<file path="src/rtl/phase_accumulator.sv">
`default_nettype none
// ============================================================================
//  Module   : phase_accumulator
//  Purpose  : Numerically controlled phase generator feeding the quarter-wave
//             sine LUT. Accumulates a frequency tuning word (FTW) each enabled
//             clock, truncates to O_WIDTH bits, adds a static phase offset and
//             registers the result as the LUT phase word. FTW changes are
//             double-buffered and applied at the accumulator wrap so the
//             generated waveform stays phase-continuous.
//  Ports    : i_clk        - system clock, rising edge
//             i_rst        - synchronous active-high reset
//             i_en         - accumulation / output clock enable
//             i_ftw        - offered frequency tuning word
//             i_ftw_valid  - FTW offer valid
//             o_ftw_ready  - FTW can be accepted this cycle (registered)
//             i_phase_off  - phase offset added after truncation
//             i_sync       - pulse that zeroes the accumulator
//             o_phase      - registered phase word for the sine LUT
//             o_valid      - o_phase is live
//             o_wrap       - accumulator overflowed on the previous update
//  Options  : `define PHASE_DITHER_EN adds LFSR dither before truncation
//             (one extra pipeline stage on o_phase and o_wrap).
//  Revision : 1.0  initial release
// ============================================================================
module phase_accumulator #(
    parameter int ACC_WIDTH = 24,
    parameter int O_WIDTH   = 11
) (
    input  logic                 i_clk,
    input  logic                 i_rst,
    input  logic                 i_en,
    input  logic [ACC_WIDTH-1:0] i_ftw,
    input  logic                 i_ftw_valid,
    output logic                 o_ftw_ready,
    input  logic [O_WIDTH-1:0]   i_phase_off,
    input  logic                 i_sync,
    output logic [O_WIDTH-1:0]   o_phase,
    output logic                 o_valid,
    output logic                 o_wrap
);

    typedef enum logic [1:0] {
        S_IDLE  = 2'd0,
        S_RUN   = 2'd1,
        S_ARMED = 2'd2
    } state_t;

    state_t                 r_state;
    state_t                 w_state_nxt;
    logic [ACC_WIDTH-1:0]   r_acc;
    logic [ACC_WIDTH-1:0]   w_acc_nxt;
    logic [ACC_WIDTH-1:0]   r_ftw_active;
    logic [ACC_WIDTH-1:0]   w_ftw_active_nxt;
    logic [ACC_WIDTH-1:0]   r_ftw_pending;
    logic [ACC_WIDTH-1:0]   w_ftw_pending_nxt;
    logic                   r_ftw_ready;
    logic [ACC_WIDTH:0]     w_sum;
    logic                   w_carry;
    logic                   w_xfer;
    logic                   w_wrap;

    logic [O_WIDTH-1:0]     r_phase;
    logic                   r_valid;
    logic                   r_wrap;

    assign w_xfer  = i_ftw_valid && r_ftw_ready;
    assign w_sum   = {1'b0, r_acc} + {1'b0, r_ftw_active};
    assign w_carry = w_sum[ACC_WIDTH];

    // ------------------------------------------------------------------
    // Next-state / accumulator control
    // ------------------------------------------------------------------
    always_comb begin
        w_state_nxt       = r_state;
        w_acc_nxt         = r_acc;
        w_ftw_active_nxt  = r_ftw_active;
        w_ftw_pending_nxt = r_ftw_pending;
        w_wrap            = 1'b0;

        case (r_state)
            S_IDLE: begin
                w_acc_nxt = '0;
                if (w_xfer) begin
                    w_ftw_active_nxt = i_ftw;
                    w_state_nxt      = S_RUN;
                end
            end

            S_RUN: begin
                if (i_sync) begin
                    w_acc_nxt = '0;
                end else if (i_en) begin
                    w_acc_nxt = w_sum[ACC_WIDTH-1:0];
                    w_wrap    = w_carry;
                end
                // A transfer coinciding with a wrap or sync is only parked;
                // it is applied at the following wrap.
                if (w_xfer) begin
                    w_ftw_pending_nxt = i_ftw;
                    w_state_nxt       = S_ARMED;
                end
            end

            S_ARMED: begin
                if (i_sync) begin
                    w_acc_nxt        = '0;
                    w_ftw_active_nxt = r_ftw_pending;
                    w_state_nxt      = S_RUN;
                end else begin
                    if (i_en) begin
                        w_acc_nxt = w_sum[ACC_WIDTH-1:0];
                        w_wrap    = w_carry;
                    end
                    // A zero active FTW can never wrap, so swap it in at once
                    // regardless of the enable.
                    if ((r_ftw_active == '0) || (i_en && w_carry)) begin
                        w_ftw_active_nxt = r_ftw_pending;
                        w_state_nxt      = S_RUN;
                    end
                end
            end

            default: begin
                w_state_nxt = S_IDLE;
            end
        endcase
    end

    always_ff @(posedge i_clk) begin
        if (i_rst) begin
            r_state       <= S_IDLE;
            r_acc         <= '0;
            r_ftw_active  <= '0;
            r_ftw_pending <= '0;
            r_ftw_ready   <= 1'b1;
        end else begin
            r_state       <= w_state_nxt;
            r_acc         <= w_acc_nxt;
            r_ftw_active  <= w_ftw_active_nxt;
            r_ftw_pending <= w_ftw_pending_nxt;
            r_ftw_ready   <= (w_state_nxt != S_ARMED);
        end
    end

    // ------------------------------------------------------------------
    // Output stage
    // ------------------------------------------------------------------
`ifdef PHASE_DITHER_EN
    localparam int DITHER_BITS = ACC_WIDTH - O_WIDTH;

    logic [15:0]          r_lfsr;
    logic                 w_lfsr_fb;
    logic [ACC_WIDTH-1:0] w_dither;
    logic [ACC_WIDTH-1:0] r_dith_acc;
    logic                 r_wrap_d;

    // Fibonacci form of x^16+x^14+x^13+x^11+1
    assign w_lfsr_fb = r_lfsr[15] ^ r_lfsr[13] ^ r_lfsr[12] ^ r_lfsr[10];

    always_comb begin
        w_dither = '0;
        for (int i = 0; i < 16; i++) begin
            if (i < DITHER_BITS) begin
                w_dither[i] = r_lfsr[i];
            end
        end
    end

    always_ff @(posedge i_clk) begin
        if (i_rst) begin
            r_lfsr     <= 16'hACE1;
            r_dith_acc <= '0;
            r_wrap_d   <= 1'b0;
            r_phase    <= '0;
            r_valid    <= 1'b0;
            r_wrap     <= 1'b0;
        end else begin
            r_valid <= i_en && (r_state != S_IDLE);
            if (i_en) begin
                r_lfsr     <= {r_lfsr[14:0], w_lfsr_fb};
                r_dith_acc <= r_acc + w_dither;
                r_phase    <= r_dith_acc[ACC_WIDTH-1 -: O_WIDTH] + i_phase_off;
                r_wrap_d   <= w_wrap;
                r_wrap     <= r_wrap_d;
            end else begin
                r_wrap     <= 1'b0;
            end
        end
    end
`else
    always_ff @(posedge i_clk) begin
        if (i_rst) begin
            r_phase <= '0;
            r_valid <= 1'b0;
            r_wrap  <= 1'b0;
        end else begin
            r_valid <= i_en && (r_state != S_IDLE);
            r_wrap  <= w_wrap;      // already zero when disabled or syncing
            if (i_en) begin
                r_phase <= r_acc[ACC_WIDTH-1 -: O_WIDTH] + i_phase_off;
            end
        end
    end
`endif

    assign o_phase     = r_phase;
    assign o_valid     = r_valid;
    assign o_wrap      = r_wrap;
    assign o_ftw_ready = r_ftw_ready;

endmodule
`default_nettype wire

</file>
<file path="config.mk">
export PLATFORM = ihp-sg13g2
export DESIGN_NAME = phase_accumulator
export DESIGN_NICKNAME = d
export VERILOG_FILES = /design/src/rtl/phase_accumulator.sv
export SDC_FILE = /design/constraint.sdc
export NUM_CORES = 1
export LEC_CHECK = 0
export BUFFER_PORTS_ARGS = -buffer_cell sg13g2_buf_2
export CAP_MARGIN = 20
export CORE_MARGIN = 35
export CORE_UTILIZATION = 30
export DETAILED_ROUTE_END_ITERATION = 8
export GPL_ROUTABILITY_DRIVEN = 0
export PLACE_DENSITY = 0.48
export SETUP_SLACK_MARGIN = 0.4
export SYNTH_ARGS = -nofsm -noshare
export SYNTH_HDL_FRONTEND = slang
export SYNTH_SLANG_ARGS = --single-unit
</file>
<file path="constraint.sdc">
create_clock -name i_clk -period 4 [get_ports i_clk]
set_input_delay 0.2 -clock i_clk [delete_from_list [all_inputs] [get_ports i_clk]]
set_output_delay 0.2 -clock i_clk [all_outputs]
set_load 0.05 [all_outputs]
</file>
### Word-level counts from Yosys, hierarchy flattened

Index checks and enable logic that the tools add are counted.

* add/subtract/negate cells: 2
* multiply operators: 0
* divide/modulo/power cells: 0
* order comparisons: 0
* eq/ne operators: 6
* shift-type cells: 0
* mux-type cells: 12
* bitwise operators: 2
* reduce and logical (&&, ||, !) cells: 14

Operators by type and width (count)
* $mux W24: 5
* $pmux W24 S2: 2
* $add A24 B24 Y25: 1
* $logic_not A24 Y1: 1
* $add A11 B11 Y11: 1
* $mux W2: 4
* $pmux W2 S3: 1
* $reduce_bool A2 Y1: 3
* $ne A2 B2 Y1 const B: 2
* $reduce_and A2 Y1: 2
* $reduce_or A4 Y1: 1
* $logic_and A1 B1 Y1: 3
* $ne A3 B1 Y1 const B: 1
* $ne A3 B3 Y1 const B: 1
* $reduce_and A3 Y1: 1
* $eq A2 B1 Y1 const B: 1
* $eq A2 B2 Y1 const B: 1
* $logic_not A2 Y1: 1
* $not A1 Y1: 2
* $reduce_or A2 Y1: 1
* $logic_or A1 B1 Y1: 1

* flip-flop bits (word level): 88
* bits in latches: 0
* RAM bits: 0
* bits in read-only memories: 0
* bits of input ports: 40
* output and inout bits: 14
* logic and storage cells: 44
* memories kept: 0

### Depth between registers and ports, before layout

Gate-level depths: netlist of the first run.

* depth in word-level cells: 7
* depth in mapped cells: 16
* gate-level depth less buffers: 12

### Worst setup path after synthesis of the first run

OpenSTA, ideal clock, no wires.

* path type: reg2reg
* start point: register r_ftw_active[1]
* end point: register r_ftw_active[0]
* library setup time: 0.122 ns
* arrival time: 2.142 ns
* required time: 3.878 ns
* slack: 1.736 ns
* stages on the path, launching flop included: 15
* buffers on the path: 2
* clock period less this slack: 2.264 ns
* path through: dfrbpq_1 buf_16 nor2_2 o21ai_1 a21oi_2 nor4_2 nor4_1 nor4_2 nand3b_1 o21ai_1 a21oi_2 o21ai_1 buf_8 mux2_1 nor2_1

* cells in the longest elaborated chain, start to end: 5
* elaborated cells between the ends (all ways): 6
* classes of those cells: 1 x add/sub; 1 x eq/ne; 4 x reduce/logical

Ends and longest elaborated chain
* start: declaration: RTL line 52 `logic [ACC_WIDTH-1:0] r_ftw_active;`
* start signal: assignment: RTL line 139 `r_ftw_active <= w_ftw_active_nxt;`
* $add A24 B24 Y25: RTL line 67 `assign w_sum = {1'b0, r_acc} + {1'b0, r_ftw_active};`
* $logic_and A1 B1 Y1: RTL line 116 `if ((r_ftw_active == '0) || (i_en && w_carry)) begin`
* $logic_or A1 B1 Y1 (*): RTL line 116
* $ne A3 B3 Y1 (no line) (*)
* $reduce_and A3 Y1 (no line) (*)

Mark *: on every way between the ends. The rest lies on a longest branch, timed or not.
A chain may end at the register's enable or synchronous reset.

### Final worst setup path of the first run

* start point: register r_ftw_active[1]
* end point: register r_ftw_active[4]

The elaborated chain is that of the path after synthesis.

==> results.sh, run 1 <==
export IMPL_grt_busiest_layer="Metal2"
export IMPL_min_period_ns=3.020
export IMPL_rsz0062_at_grt="false"
export IMPL_violations="fanout limit"
export IMPL_timing_fmax_mhz=331.2
export IMPL_synth_compound_area_frac=0.1509
export IMPL_cts_clk_slew_worst_paths_ns=0.03
export IMPL_fill_cells=2550
export IMPL_endpoint_kind="flop"
export IMPL_p_sw_mw=0.5020
export IMPL_synth_flop_cell="dfrbpq_1"
export IMPL_cp_required_ns=4.17
export IMPL_place_area_mm2=0.01188
export IMPL_use_metal4=0
export IMPL_worst_ep_arrival_time_ns=3.19
export IMPL_die_w_um=265.8
export IMPL_cts_tree="done"
export IMPL_synth_seq_area_share=0.3748
export IMPL_switching_share=0.2029
export IMPL_firstDrtPassIters=4
export IMPL_fin_skew_ns=0.01208
export IMPL_initial_core_util=0.3054
export IMPL_ys_ff_latch=88
export IMPL_r2r_slack_ns=0.98
export IMPL_grt_first_pass_wirelength_um=35450
export IMPL_coreArea_mm2=0.03766
export IMPL_grt_pass1_vias=5554
export IMPL_total_power_mw=2.475
export IMPL_p_comb_frac=0.113
export IMPL_ant_nets=0
export IMPL_holdPathEnd="r_ftw_pending[15]"
export IMPL_place_ws_ns=0.9930
export IMPL_synth_simple_area_share=0.2978
export IMPL_drv_fanout=1
export IMPL_reg2reg_depth=14
export IMPL_dieArea_mm2=0.07066
export IMPL_cap_violations=0
export IMPL_peakVddDrop_mv=7.106
export IMPL_min_path_cells=3
export IMPL_synthMuxAreaShare=0.007887
export IMPL_wl_um=22710
export IMPL_num_rows=51
export IMPL_final_common_cell="nand2_1"
export IMPL_cts_sinks=88
export IMPL_hold_buffers=0
export IMPL_final_hold_viol_count=0
export IMPL_io_pins=54
export IMPL_cts_setup_buffers=0
export IMPL_period_share=0.7549
export IMPL_synth_xor_area_share=0.05805
export IMPL_cts_buffers_inserted=17
export IMPL_rr_startpoint="r_ftw_active[1]"
export IMPL_worstSetupStartpointType="flop"
export IMPL_seq_power_share=0.523
export IMPL_fin_setup_tns_ns=0
export IMPL_port_buffers=53
export IMPL_layout_common_cells="nand2_1 (96), a21oi_1 (93), dfrbpq_1 (88), tiehi (88), nor2_1 (83)"
export IMPL_postLayoutCellArea_mm2=0.01267
export IMPL_p_leak_nw=1602
export IMPL_hp_class="primary input to flop"
export IMPL_p_per_area_mw_per_mm2=195.3
export IMPL_max_slew_margin=0.8329
export IMPL_synth_cells=791
export IMPL_finalMaxSlewViolations=0
export IMPL_chipHeight_um=265.8
export IMPL_finalWorstSetupSlack_ns=0.9803
export IMPL_synth_warnings=1
export IMPL_path_max_fanout=8
export IMPL_clkLatencyLatePin_ns=0.31
export IMPL_vias=5372
export IMPL_taps=0
export IMPL_drc=0
export IMPL_status="complete, but fails checks"
export IMPL_ctsRootBufferMaster="buf_8"
export IMPL_worstMarginPinSlew_ns=0.4189
export IMPL_gr_total_overflow=0
export IMPL_p_int_mw=1.971
export IMPL_syn_to_final_growth_pct=10.17
export IMPL_dpl_hpwl_um=18330
export IMPL_wire_per_inst_um=24.24
export IMPL_hold_start="i_ftw[15]"
export IMPL_antennaDiodeCount=0
export IMPL_antenna_found_initial=0
export IMPL_synth_avg_cell_area_um2=14.54
export IMPL_use_metal2=0.09618
export IMPL_nNetsFinal=971
export IMPL_grt_max_degree=17
export IMPL_cts_buffer_depth=2
export IMPL_reg2reg_to="r_ftw_active[4]"
export IMPL_setup_violations=0
export IMPL_grt_use_metal3=0.08078
export IMPL_clock_power_share=0.364
export IMPL_layout_drive_gt1_share=0.1366
export IMPL_drt_initial_drc_count=171
export IMPL_htree_levels=4
export IMPL_routed_via_density=5.733
export IMPL_crit_type="flop to flop"
export IMPL_synth_comb_area_leader="simple AND/OR/NAND/NOR gates"
export IMPL_synth_distinct_cells=36
export IMPL_syn_area_mm2=0.01150
export IMPL_cts_resized=0
export IMPL_grt_usage=0.04395
[metal layers]
layer	vias to the layer above	wire, um
Metal1	2903	-
Metal2	2407	10770
Metal3	60	11450
Metal4	2	455
Metal5	-	33
[power groups by stage]
stage               clock network [mW]  logic [mW]  registers (mW)
finish                           0.901       0.279            1.29
global route                     0.965       0.316            1.30
CTS                              0.931       0.282            1.30
detailed placement                   0       0.281            1.31
global placement                     0       0.281            1.31
floorplan                            0       0.282            1.29
[flip-flops by register name, indices dropped and copies added (netlist names)]
name and count:
r_ftw_active 24, r_acc 24, o_phase 11, r_ftw_pending 24, r_state 2, o_wrap 1
o_ftw_ready 1, o_valid 1
[cells in the mapped netlist (5+ instances only)]
master,instances,share of area
buf_1,44,0.028
xor2_1,19,0.024
and2_1,30,0.024
buf_8,19,0.039
xnor2_1,27,0.034
nand2b_1,9,0.0071
nor2_1,83,0.052
o21ai_1,46,0.036
a22oi_1,21,0.020
nor3_2,21,0.030
nand2_1,96,0.061
buf_16,7,0.028
a221oi_1,7,0.0088
dfrbpq_1,88,0.37
nand3b_1,6,0.0066
mux2_1,5,0.0079
nor3_1,15,0.012
nand4_1,5,0.0047
nor2_2,22,0.021
or2_2,6,0.0057
inv_1,21,0.0099
a21oi_1,93,0.073
nor2b_1,36,0.028
or2_1,9,0.0071
nand3_1,11,0.0087
nor4_1,16,0.015
a21o_1,8,0.0088
[stage by stage]
stage	hold slack, ns	utilization	std cells
floorplan	0.2784	-	878
global placement	0.2880	0.3155	912
detailed placement	0.2912	0.3155	912
CTS	0.03243	0.3365	937
global route	0.03254	0.3365	937
finish	0.07044	0.3365	937
[final cells by class]
class,instances,area [um^2],area share
inverter,21,114.3,0.009019
sequential,88,4311,0.3402
clock inverter,8,43.55,0.003436
timing repair buffer,110,896.3,0.07072
clock buffer,17,749.3,0.05913
tie,88,638.7,0.05039
multi-input combinational,605,5920,0.4671
[worst max-delay path by stage]
stage                           startpoint              end  cells past startpoint
after global placement     r_ftw_active[8]  r_ftw_active[6]                     15
final                      r_ftw_active[1]  r_ftw_active[4]                     14
after global routing       r_ftw_active[1]  r_ftw_active[7]                     14
after CTS                  r_ftw_active[1]  r_ftw_active[7]                     14
after detailed placement  r_ftw_active[12]  r_ftw_active[7]                     14
after floorplan            r_ftw_active[1]  r_ftw_active[0]                     14
[critical path, stage by stage, from the launching register on]
cell	delay, ns
dfrbpq_1	0.24
nor2_2	0.07
o21ai_1	0.23
a21oi_2	0.15
nor4_2	0.25
nor4_1	0.11
nor4_2	0.28
nand3b_1	0.23
o21ai_1	0.26
a21oi_2	0.12
o21ai_1	0.33
buf_2	0.24
buf_1	0.20
and2_1	0.14
nor3_2	0.03
[cells by family (layout without fill, tap and decap cells)]
| family | after synthesis | after routing |
|---|---|---|
| AO/OA/AOI/OAI | 178 | 178 |
| other | 1 | 88 |
| buffers and inverters | 97 | 156 |
| flip-flops | 88 | 88 |
| multiplexers | 5 | 5 |
| AND/OR/NAND/NOR | 376 | 376 |
| XOR/XNOR | 46 | 46 |
Note: power is estimated with default switching activity, not from simulation.
==> run 2, diff against run 1 <==
Clock period 4 ns to 2.9 ns, I/O delays scaled along.
==> results.sh, run 2 (same netlist as run 1, synthesis figures left out) <==
export IMPL_status="complete, but fails checks"
export IMPL_violations="fanout limit"
export IMPL_max_slew_margin=0.8157
export IMPL_finalWorstSetupSlack_ns=0.5164
export IMPL_p_sw_mw=0.7220
export IMPL_seq_power_share=0.515
export IMPL_antenna_found_initial=0
export IMPL_coreArea_mm2=0.03766
export IMPL_vias=5395
export IMPL_layout_drive_gt1_share=0.1454
export IMPL_peakVddDrop_mv=6.351
export IMPL_grt_pass1_vias=5573
export IMPL_place_inst=920
export IMPL_fin_setup_tns_ns=0
export IMPL_layout_common_cells="nand2_1 (96), a21oi_1 (91), tiehi (88), dfrbpq_1 (86), nor2_1 (83)"
export IMPL_initial_core_util=0.3054
export IMPL_reg2reg_to="r_ftw_active[11]"
export IMPL_grt_max_degree=17
export IMPL_routed_via_density=5.562
export IMPL_drc=0
export IMPL_period_share=0.8219
export IMPL_firstDrtPassIters=4
export IMPL_place_ws_ns=0.2079
export IMPL_cts_buffer_depth=2
export IMPL_num_rows=51
export IMPL_io_pins=54
export IMPL_die_w_um=265.8
export IMPL_wl_um=23490
export IMPL_wire_per_inst_um=24.21
export IMPL_crit_type="flop to flop"
export IMPL_port_buffers=53
export IMPL_critical_path_depth=17
export IMPL_endpoint="r_ftw_active[11]"
export IMPL_min_period_ns=2.384
export IMPL_crit_chain="nor2_2, o21ai_1, buf_2, a21oi_2, nor4_2, buf_2, nor4_1, nor4_2, nand3b_1, o21ai_1, a21oi_2, o21ai_1, buf_2, buf_8, buf_1, and2_1, nor3_2"
export IMPL_worstSetupStartpointType="flop"
export IMPL_finalMaxSlewViolations=0
export IMPL_crit_path_max_incr_delay_ns=0.25
export IMPL_cp_startpoint="r_ftw_active[1]"
export IMPL_p_int_mw=2.738
export IMPL_critPathSlowestCell="dfrbpq_1"
export IMPL_cts_buffers_inserted=17
export IMPL_min_path_cells=3
export IMPL_setup_violations=0
export IMPL_drt_initial_drc_count=195
export IMPL_postLayoutCellArea_mm2=0.01311
export IMPL_cpLargestDelayFamily="simple AND/OR/NAND/NOR gates"
export IMPL_rsz0062_at_grt="false"
export IMPL_cts_clk_slew_worst_paths_ns=0.03
export IMPL_endpoint_kind="flop"
export IMPL_switching_share=0.2086
export IMPL_p_per_area_mw_per_mm2=264.1
export IMPL_fin_skew_ns=0.006246
export IMPL_hp_class="primary input to flop"
export IMPL_final_hold_viol_count=0
export IMPL_worstMarginPinSlew_ns=0.4622
export IMPL_p_leak_nw=1585
export IMPL_worst_ep_arrival_time_ns=2.56
export IMPL_cap_violations=0
export IMPL_layoutNonFillerInstCount=970
export IMPL_total_power_mw=3.462
export IMPL_clock_power_share=0.365
export IMPL_reg_top3="r_acc: 24 flops, r_ftw_active: 24 flops, r_ftw_pending: 24 flops"
export IMPL_cts_tree="done"
export IMPL_p_comb_frac=0.120
export IMPL_chipHeight_um=265.8
export IMPL_final_common_cell="nand2_1"
export IMPL_cp_required_ns=3.08
export IMPL_cp_num_buf_inv=5
export IMPL_dpl_hpwl_um=18560
export IMPL_clkLatencyLatePin_ns=0.30
export IMPL_nNetsFinal=1004
export IMPL_taps=0
export IMPL_htree_levels=4
export IMPL_drv_fanout=1
export IMPL_dieArea_mm2=0.07066
export IMPL_path_max_fanout=8
export IMPL_grt_usage=0.04476
export IMPL_ctsRootBufferMaster="buf_8"
export IMPL_reg2reg_depth=17
export IMPL_r2r_slack_ns=0.52
export IMPL_rr_startpoint="r_ftw_active[1]"
export IMPL_antennaDiodeCount=0
export IMPL_cts_sinks=88
export IMPL_gr_total_overflow=0
export IMPL_grt_first_pass_wirelength_um=36010
export IMPL_place_area_mm2=0.01196
export IMPL_ant_nets=0
export IMPL_timing_fmax_mhz=419.5
export IMPL_syn_to_final_growth_pct=13.96
## run 2: changes by cell type in the layout (fill, tap and decap cells not counted)
| cell | before | now |
|---|---|---|
| nor4_2 | 3 | 4 |
| a21oi_1 | 93 | 91 |
| dlygate4sd3_1 | 0 | 15 |
| buf_1 | 56 | 67 |
| dfrbpq_1 | 88 | 86 |
| dfrbpq_2 | 0 | 2 |
| nor4_1 | 16 | 15 |
| nor3_1 | 15 | 14 |
| nor3_2 | 21 | 22 |
| a21oi_2 | 3 | 5 |
| buf_2 | 54 | 60 |
| buf_8 | 1 | 2 |
## run 2: stage by stage
| step | hold slack, ns | util |
|---|---|---|
| 2_1_floorplan | 0.2508 | - |
| 3_3_place_gp | 0.2890 | 0.3174 |
| 3_5_place_dp | 0.2916 | 0.3174 |
| 4_1_cts | 0.0007541 | 0.3452 |
| 5_1_grt | 0.0006011 | 0.3481 |
| 6_report | 0.02382 | 0.3481 |
## run 2: what timing repair did
item	4_1_cts	5_1_grt
hold endpoints to repair	14	1
setup endpoints to repair	24	30
setup buffers	3	7
gates resized for setup	0	7
pin swaps	2	5
hold buffers	14	1
## run 2: cell type report
class                   count  area (um^2)
fillers                  2512        24550
repair buffers            143         1299
clock buffers              17        749.3
flip-flops and latches     88         4315
multi-input cells         605         5949
inverters                  21        114.3
tie cells                  88        638.7
clock inverters             8        43.55
## run 2: power groups by stage
stage	clock network (mW)	logic [mW]	registers (mW)
6_report	1.26	0.416	1.78
5_1_grt	1.35	0.468	1.79
4_1_cts	1.29	0.417	1.78
3_5_place_dp	0	0.402	1.80
3_3_place_gp	0	0.400	1.80
2_1_floorplan	0	0.389	1.78
## run 2: layer usage
metal | vias up | track usage | part of all wire | wire (um)
Metal1 | 2972 | - | - | -
Metal2 | 2362 | 0.1013 | 0.48 | 11330
Metal3 | 61 | 0.07962 | 0.49 | 11520
Metal4 | 0 | 0 | 0.027 | 630
Metal5 | - | 0 | 0 | 0
## run 2: how the worst min path moves through the flow
stage                      start                end  slack [ns]
2_1_floorplan           i_ftw[0]   r_ftw_pending[0]        0.25
3_3_place_gp   r_ftw_pending[11]  r_ftw_pending[11]        0.29
3_5_place_dp   r_ftw_pending[11]  r_ftw_pending[11]        0.29
4_1_cts                 i_ftw[1]   r_ftw_pending[1]      0.0008
5_1_grt                i_ftw[11]  r_ftw_pending[11]      0.0006
6_report                i_ftw[8]   r_ftw_pending[8]        0.02
## run 2: worst reg2reg max path, delay by kind of cell, from the launching register on
kind | cells | stage delay (ns)
DFF | 1 | 0.25
buffers and inverters | 5 | 0.62
and+or+nand+nor | 7 | 0.80
AOI/OAI and AO/OA | 5 | 0.57
==> run 3, diff against run 2 <==
Settings changed: ABC_AREA set to 1, PLACE_DENSITY 0.48 to 0.5.
Clock period 2.9 ns to 2 ns, I/O delays scaled along.
==> results.sh, run 3 <==
export IMPL_rsz0062_at_grt="true"
export IMPL_port_buffers=53
export IMPL_rr_startpoint="r_acc[1]"
export IMPL_crit_type="flop to flop"
export IMPL_timing_fmax_mhz=417.6
export IMPL_grt_busiest_layer="Metal2"
export IMPL_vias=5625
export IMPL_cap_violations=0
export IMPL_syn_to_final_growth_pct=40.99
export IMPL_synth_cells=759
export IMPL_cts_buffers_inserted=17
export IMPL_yosys_top_cells_area="dfrbpq_1 (44%), nand2_1 (13%), a21oi_1 (7.8%), o21ai_1 (6.4%), inv_1 (4.9%)"
export IMPL_cpMostUsedCell="buf_1"
export IMPL_firstDrtPassIters=4
export IMPL_grt_usage=0.04578
export IMPL_layoutNonFillerInstCount=1140
export IMPL_endpoint_kind="flop"
export IMPL_dieArea_mm2=0.06309
export IMPL_synth_distinct_cells=26
export IMPL_routed_via_density=4.934
export IMPL_cts_sinks=88
export IMPL_cts_clk_slew_worst_paths_ns=0.03
export IMPL_fin_skew_ns=0.006812
export IMPL_nNetsFinal=1168
export IMPL_gr_total_overflow=0
export IMPL_period_share=1.197
export IMPL_wire_per_inst_um=19.28
export IMPL_coreArea_mm2=0.03215
export IMPL_synth_warnings=1
export IMPL_drt_initial_drc_count=168
export IMPL_cp_num_buf_inv=23
export IMPL_htree_levels=4
export IMPL_status="complete, but fails checks"
export IMPL_die_w_um=251.2
export IMPL_synth_flop_cell="dfrbpq_1"
export IMPL_setup_violations=34
export IMPL_p_leak_nw=1199
export IMPL_reg2reg_to="r_acc[3]"
export IMPL_worst_ep_arrival_time_ns=2.56
export IMPL_endpoint="r_acc[3]"
export IMPL_reg_top3="r_acc: 24 flops, r_ftw_active: 24 flops, r_ftw_pending: 24 flops"
export IMPL_drv_fanout=1
export IMPL_reg2reg_depth=30
export IMPL_place_ws_ns=-0.1879
export IMPL_clkLatencyLatePin_ns=0.30
export IMPL_finalWorstSetupSlack_ns=-0.3948
export IMPL_critPathSlowestCell="dfrbpq_2"
export IMPL_layout_common_cells="buf_1 (205), nand2_1 (132), inv_1 (93), tiehi (88), dfrbpq_1 (82)"
export IMPL_worstSetupStartpointType="flop"
export IMPL_yosysTopAreaCell="dfrbpq_1"
export IMPL_ctsRootBufferMaster="buf_8"
export IMPL_hold_ws_ns=0.01902
export IMPL_grt_first_pass_wirelength_um=33310
export IMPL_antennaDiodeCount=0
export IMPL_worstMarginPinSlew_ns=0.2959
export IMPL_syn_area_mm2=0.009849
export IMPL_chipHeight_um=251.2
export IMPL_min_period_ns=2.395
export IMPL_netlist_top_cells_count="nand2_1 (181), inv_1 (89), dfrbpq_1 (88), a21oi_1 (85), o21ai_1 (70)"
export IMPL_cts_tree="done"
export IMPL_final_hold_viol_count=0
export IMPL_layout_drive_gt1_share=0.1649
export IMPL_drc=0
export IMPL_cts_buffer_depth=2
export IMPL_post_synth_top_area_fraction=0.4377
export IMPL_path_max_fanout=3
export IMPL_ys_ff_latch=88
export IMPL_critical_path_depth=30
export IMPL_wl_um=21980
export IMPL_grt_pass1_vias=5688
export IMPL_max_slew_margin=0.8820
export IMPL_place_inst=944
export IMPL_cp_startpoint="r_acc[1]"
export IMPL_peakVddDrop_mv=44.76
export IMPL_use_metal2=0.1049
export IMPL_violations="fanout limit, setup timing"
export IMPL_grt_use_metal3=0.07945
export IMPL_io_pins=54
export IMPL_fin_setup_tns_ns=-5.361
export IMPL_synth_avg_cell_area_um2=12.98
export IMPL_synth_most_common_cell="nand2_1"
export IMPL_initial_core_util=0.3063
export IMPL_num_rows=47
export IMPL_hp_class="primary input to flop"
export IMPL_ant_nets=0
export IMPL_crit_path_max_incr_delay_ns=0.19
export IMPL_dpl_hpwl_um=15890
export IMPL_synth_seq_area_share=0.4377
export IMPL_final_common_cell="buf_1"
export IMPL_cp_required_ns=2.16
export IMPL_grt_max_degree=17
export IMPL_r2r_slack_ns=-0.39
export IMPL_cpLargestDelayFamily="buffers and inverters"
export IMPL_taps=0
export IMPL_finalMaxSlewViolations=0
export IMPL_p_per_area_mw_per_mm2=363.0
export IMPL_antenna_found_initial=0
export IMPL_use_metal4=0.001236
==> run 3: changes by cell type in the layout (fill, tap and decap cells not counted), sizes merged, moves of 12 or more <==
| cell | delta |
|---|---|
| a22oi | -20 |
| nand3 | +38 |
| nor3 | -32 |
| xnor2 | -14 |
| o21ai | +24 |
| buf | +159 |
| nand2 | +99 |
| or2 | -12 |
| nor4 | -16 |
| nor2 | -61 |
| inv | +68 |
| and2 | -28 |
==> run 3: how the worst min path moves through the flow <==
| stage | from | end | slack (ns) | depth (start not counted) |
|---|---|---|---|---|
| 2_1_floorplan | i_phase_off[0] | o_phase[0] | 0.23 | 2 |
| 3_3_place_gp | r_ftw_pending[19] | r_ftw_pending[19] | 0.28 | 2 |
| 3_5_place_dp | r_ftw_pending[22] | r_ftw_pending[22] | 0.28 | 2 |
| 4_1_cts | i_ftw[16] | r_ftw_pending[16] | 0.0006 | 3 |
| 5_1_grt | i_ftw[9] | r_ftw_pending[9] | 0.002 | 3 |
| 6_report | i_ftw[9] | r_ftw_pending[9] | 0.02 | 3 |
==> run 3: final cells by class <==
class	instances	area [um^2]
Clock inverter	8	43.55
Tie cell	88	638.7
Multi-Input combinational cell	546	5002
Sequential cell	88	4322
Clock buffer	23	792.9
Fill cell	2104	18260
Inverter	89	491.7
Timing Repair Buffer	298	2595
==> run 3: metal layers <==
layer   vias up  wire, um
Metal2     2370     11130
Metal1     3157         -
Metal5        -         0
Metal4        0       677
Metal3       98     10170
==> run 3: per-stage QoR <==
stage	utilization	instance area [um^2]	power (mW)
floorplan	-	10550	2.973
global placement	0.3541	11390	3.143
detailed placement	0.3541	11390	3.144
CTS	0.4179	13440	5.064
global route	0.4319	13890	5.251
finish	0.4319	13890	5.041
==> run 3: tightest hold or removal path, delay by kind of cell <==
family                 cells  cell delay [ns]
AOI/OAI and AO/OA          2             0.12
buffers and inverters      1             0.06
==> run 3: kinds of logic after synthesis <==
family,Yosys count,synth area share
AOI/OAI and AO/OA,161,0.1505
and+or+nand+nor,363,0.2992
DFF,88,0.4377
xor gates and xnor gates,22,0.03242
other,1,0.0007369
buffers and inverters,124,0.07940
==> run 3: report_power, final <==
part / internal, mW / total [mW] / switching [mW]
Sequential: 2.53 / 2.58 / 0.0470
Clock: 1.24 / 1.84 / 0.594
Combinational: 0.263 / 0.624 / 0.361
==> run 3: what timing repair did <==
action                                  CTS  global route
resized for setup                        31            52
pin swaps                                12            15
hold buffers                             16             1
endpoints found under the hold margin    18             1
setup buffers                           115            33
endpoints found under the setup margin   41            59
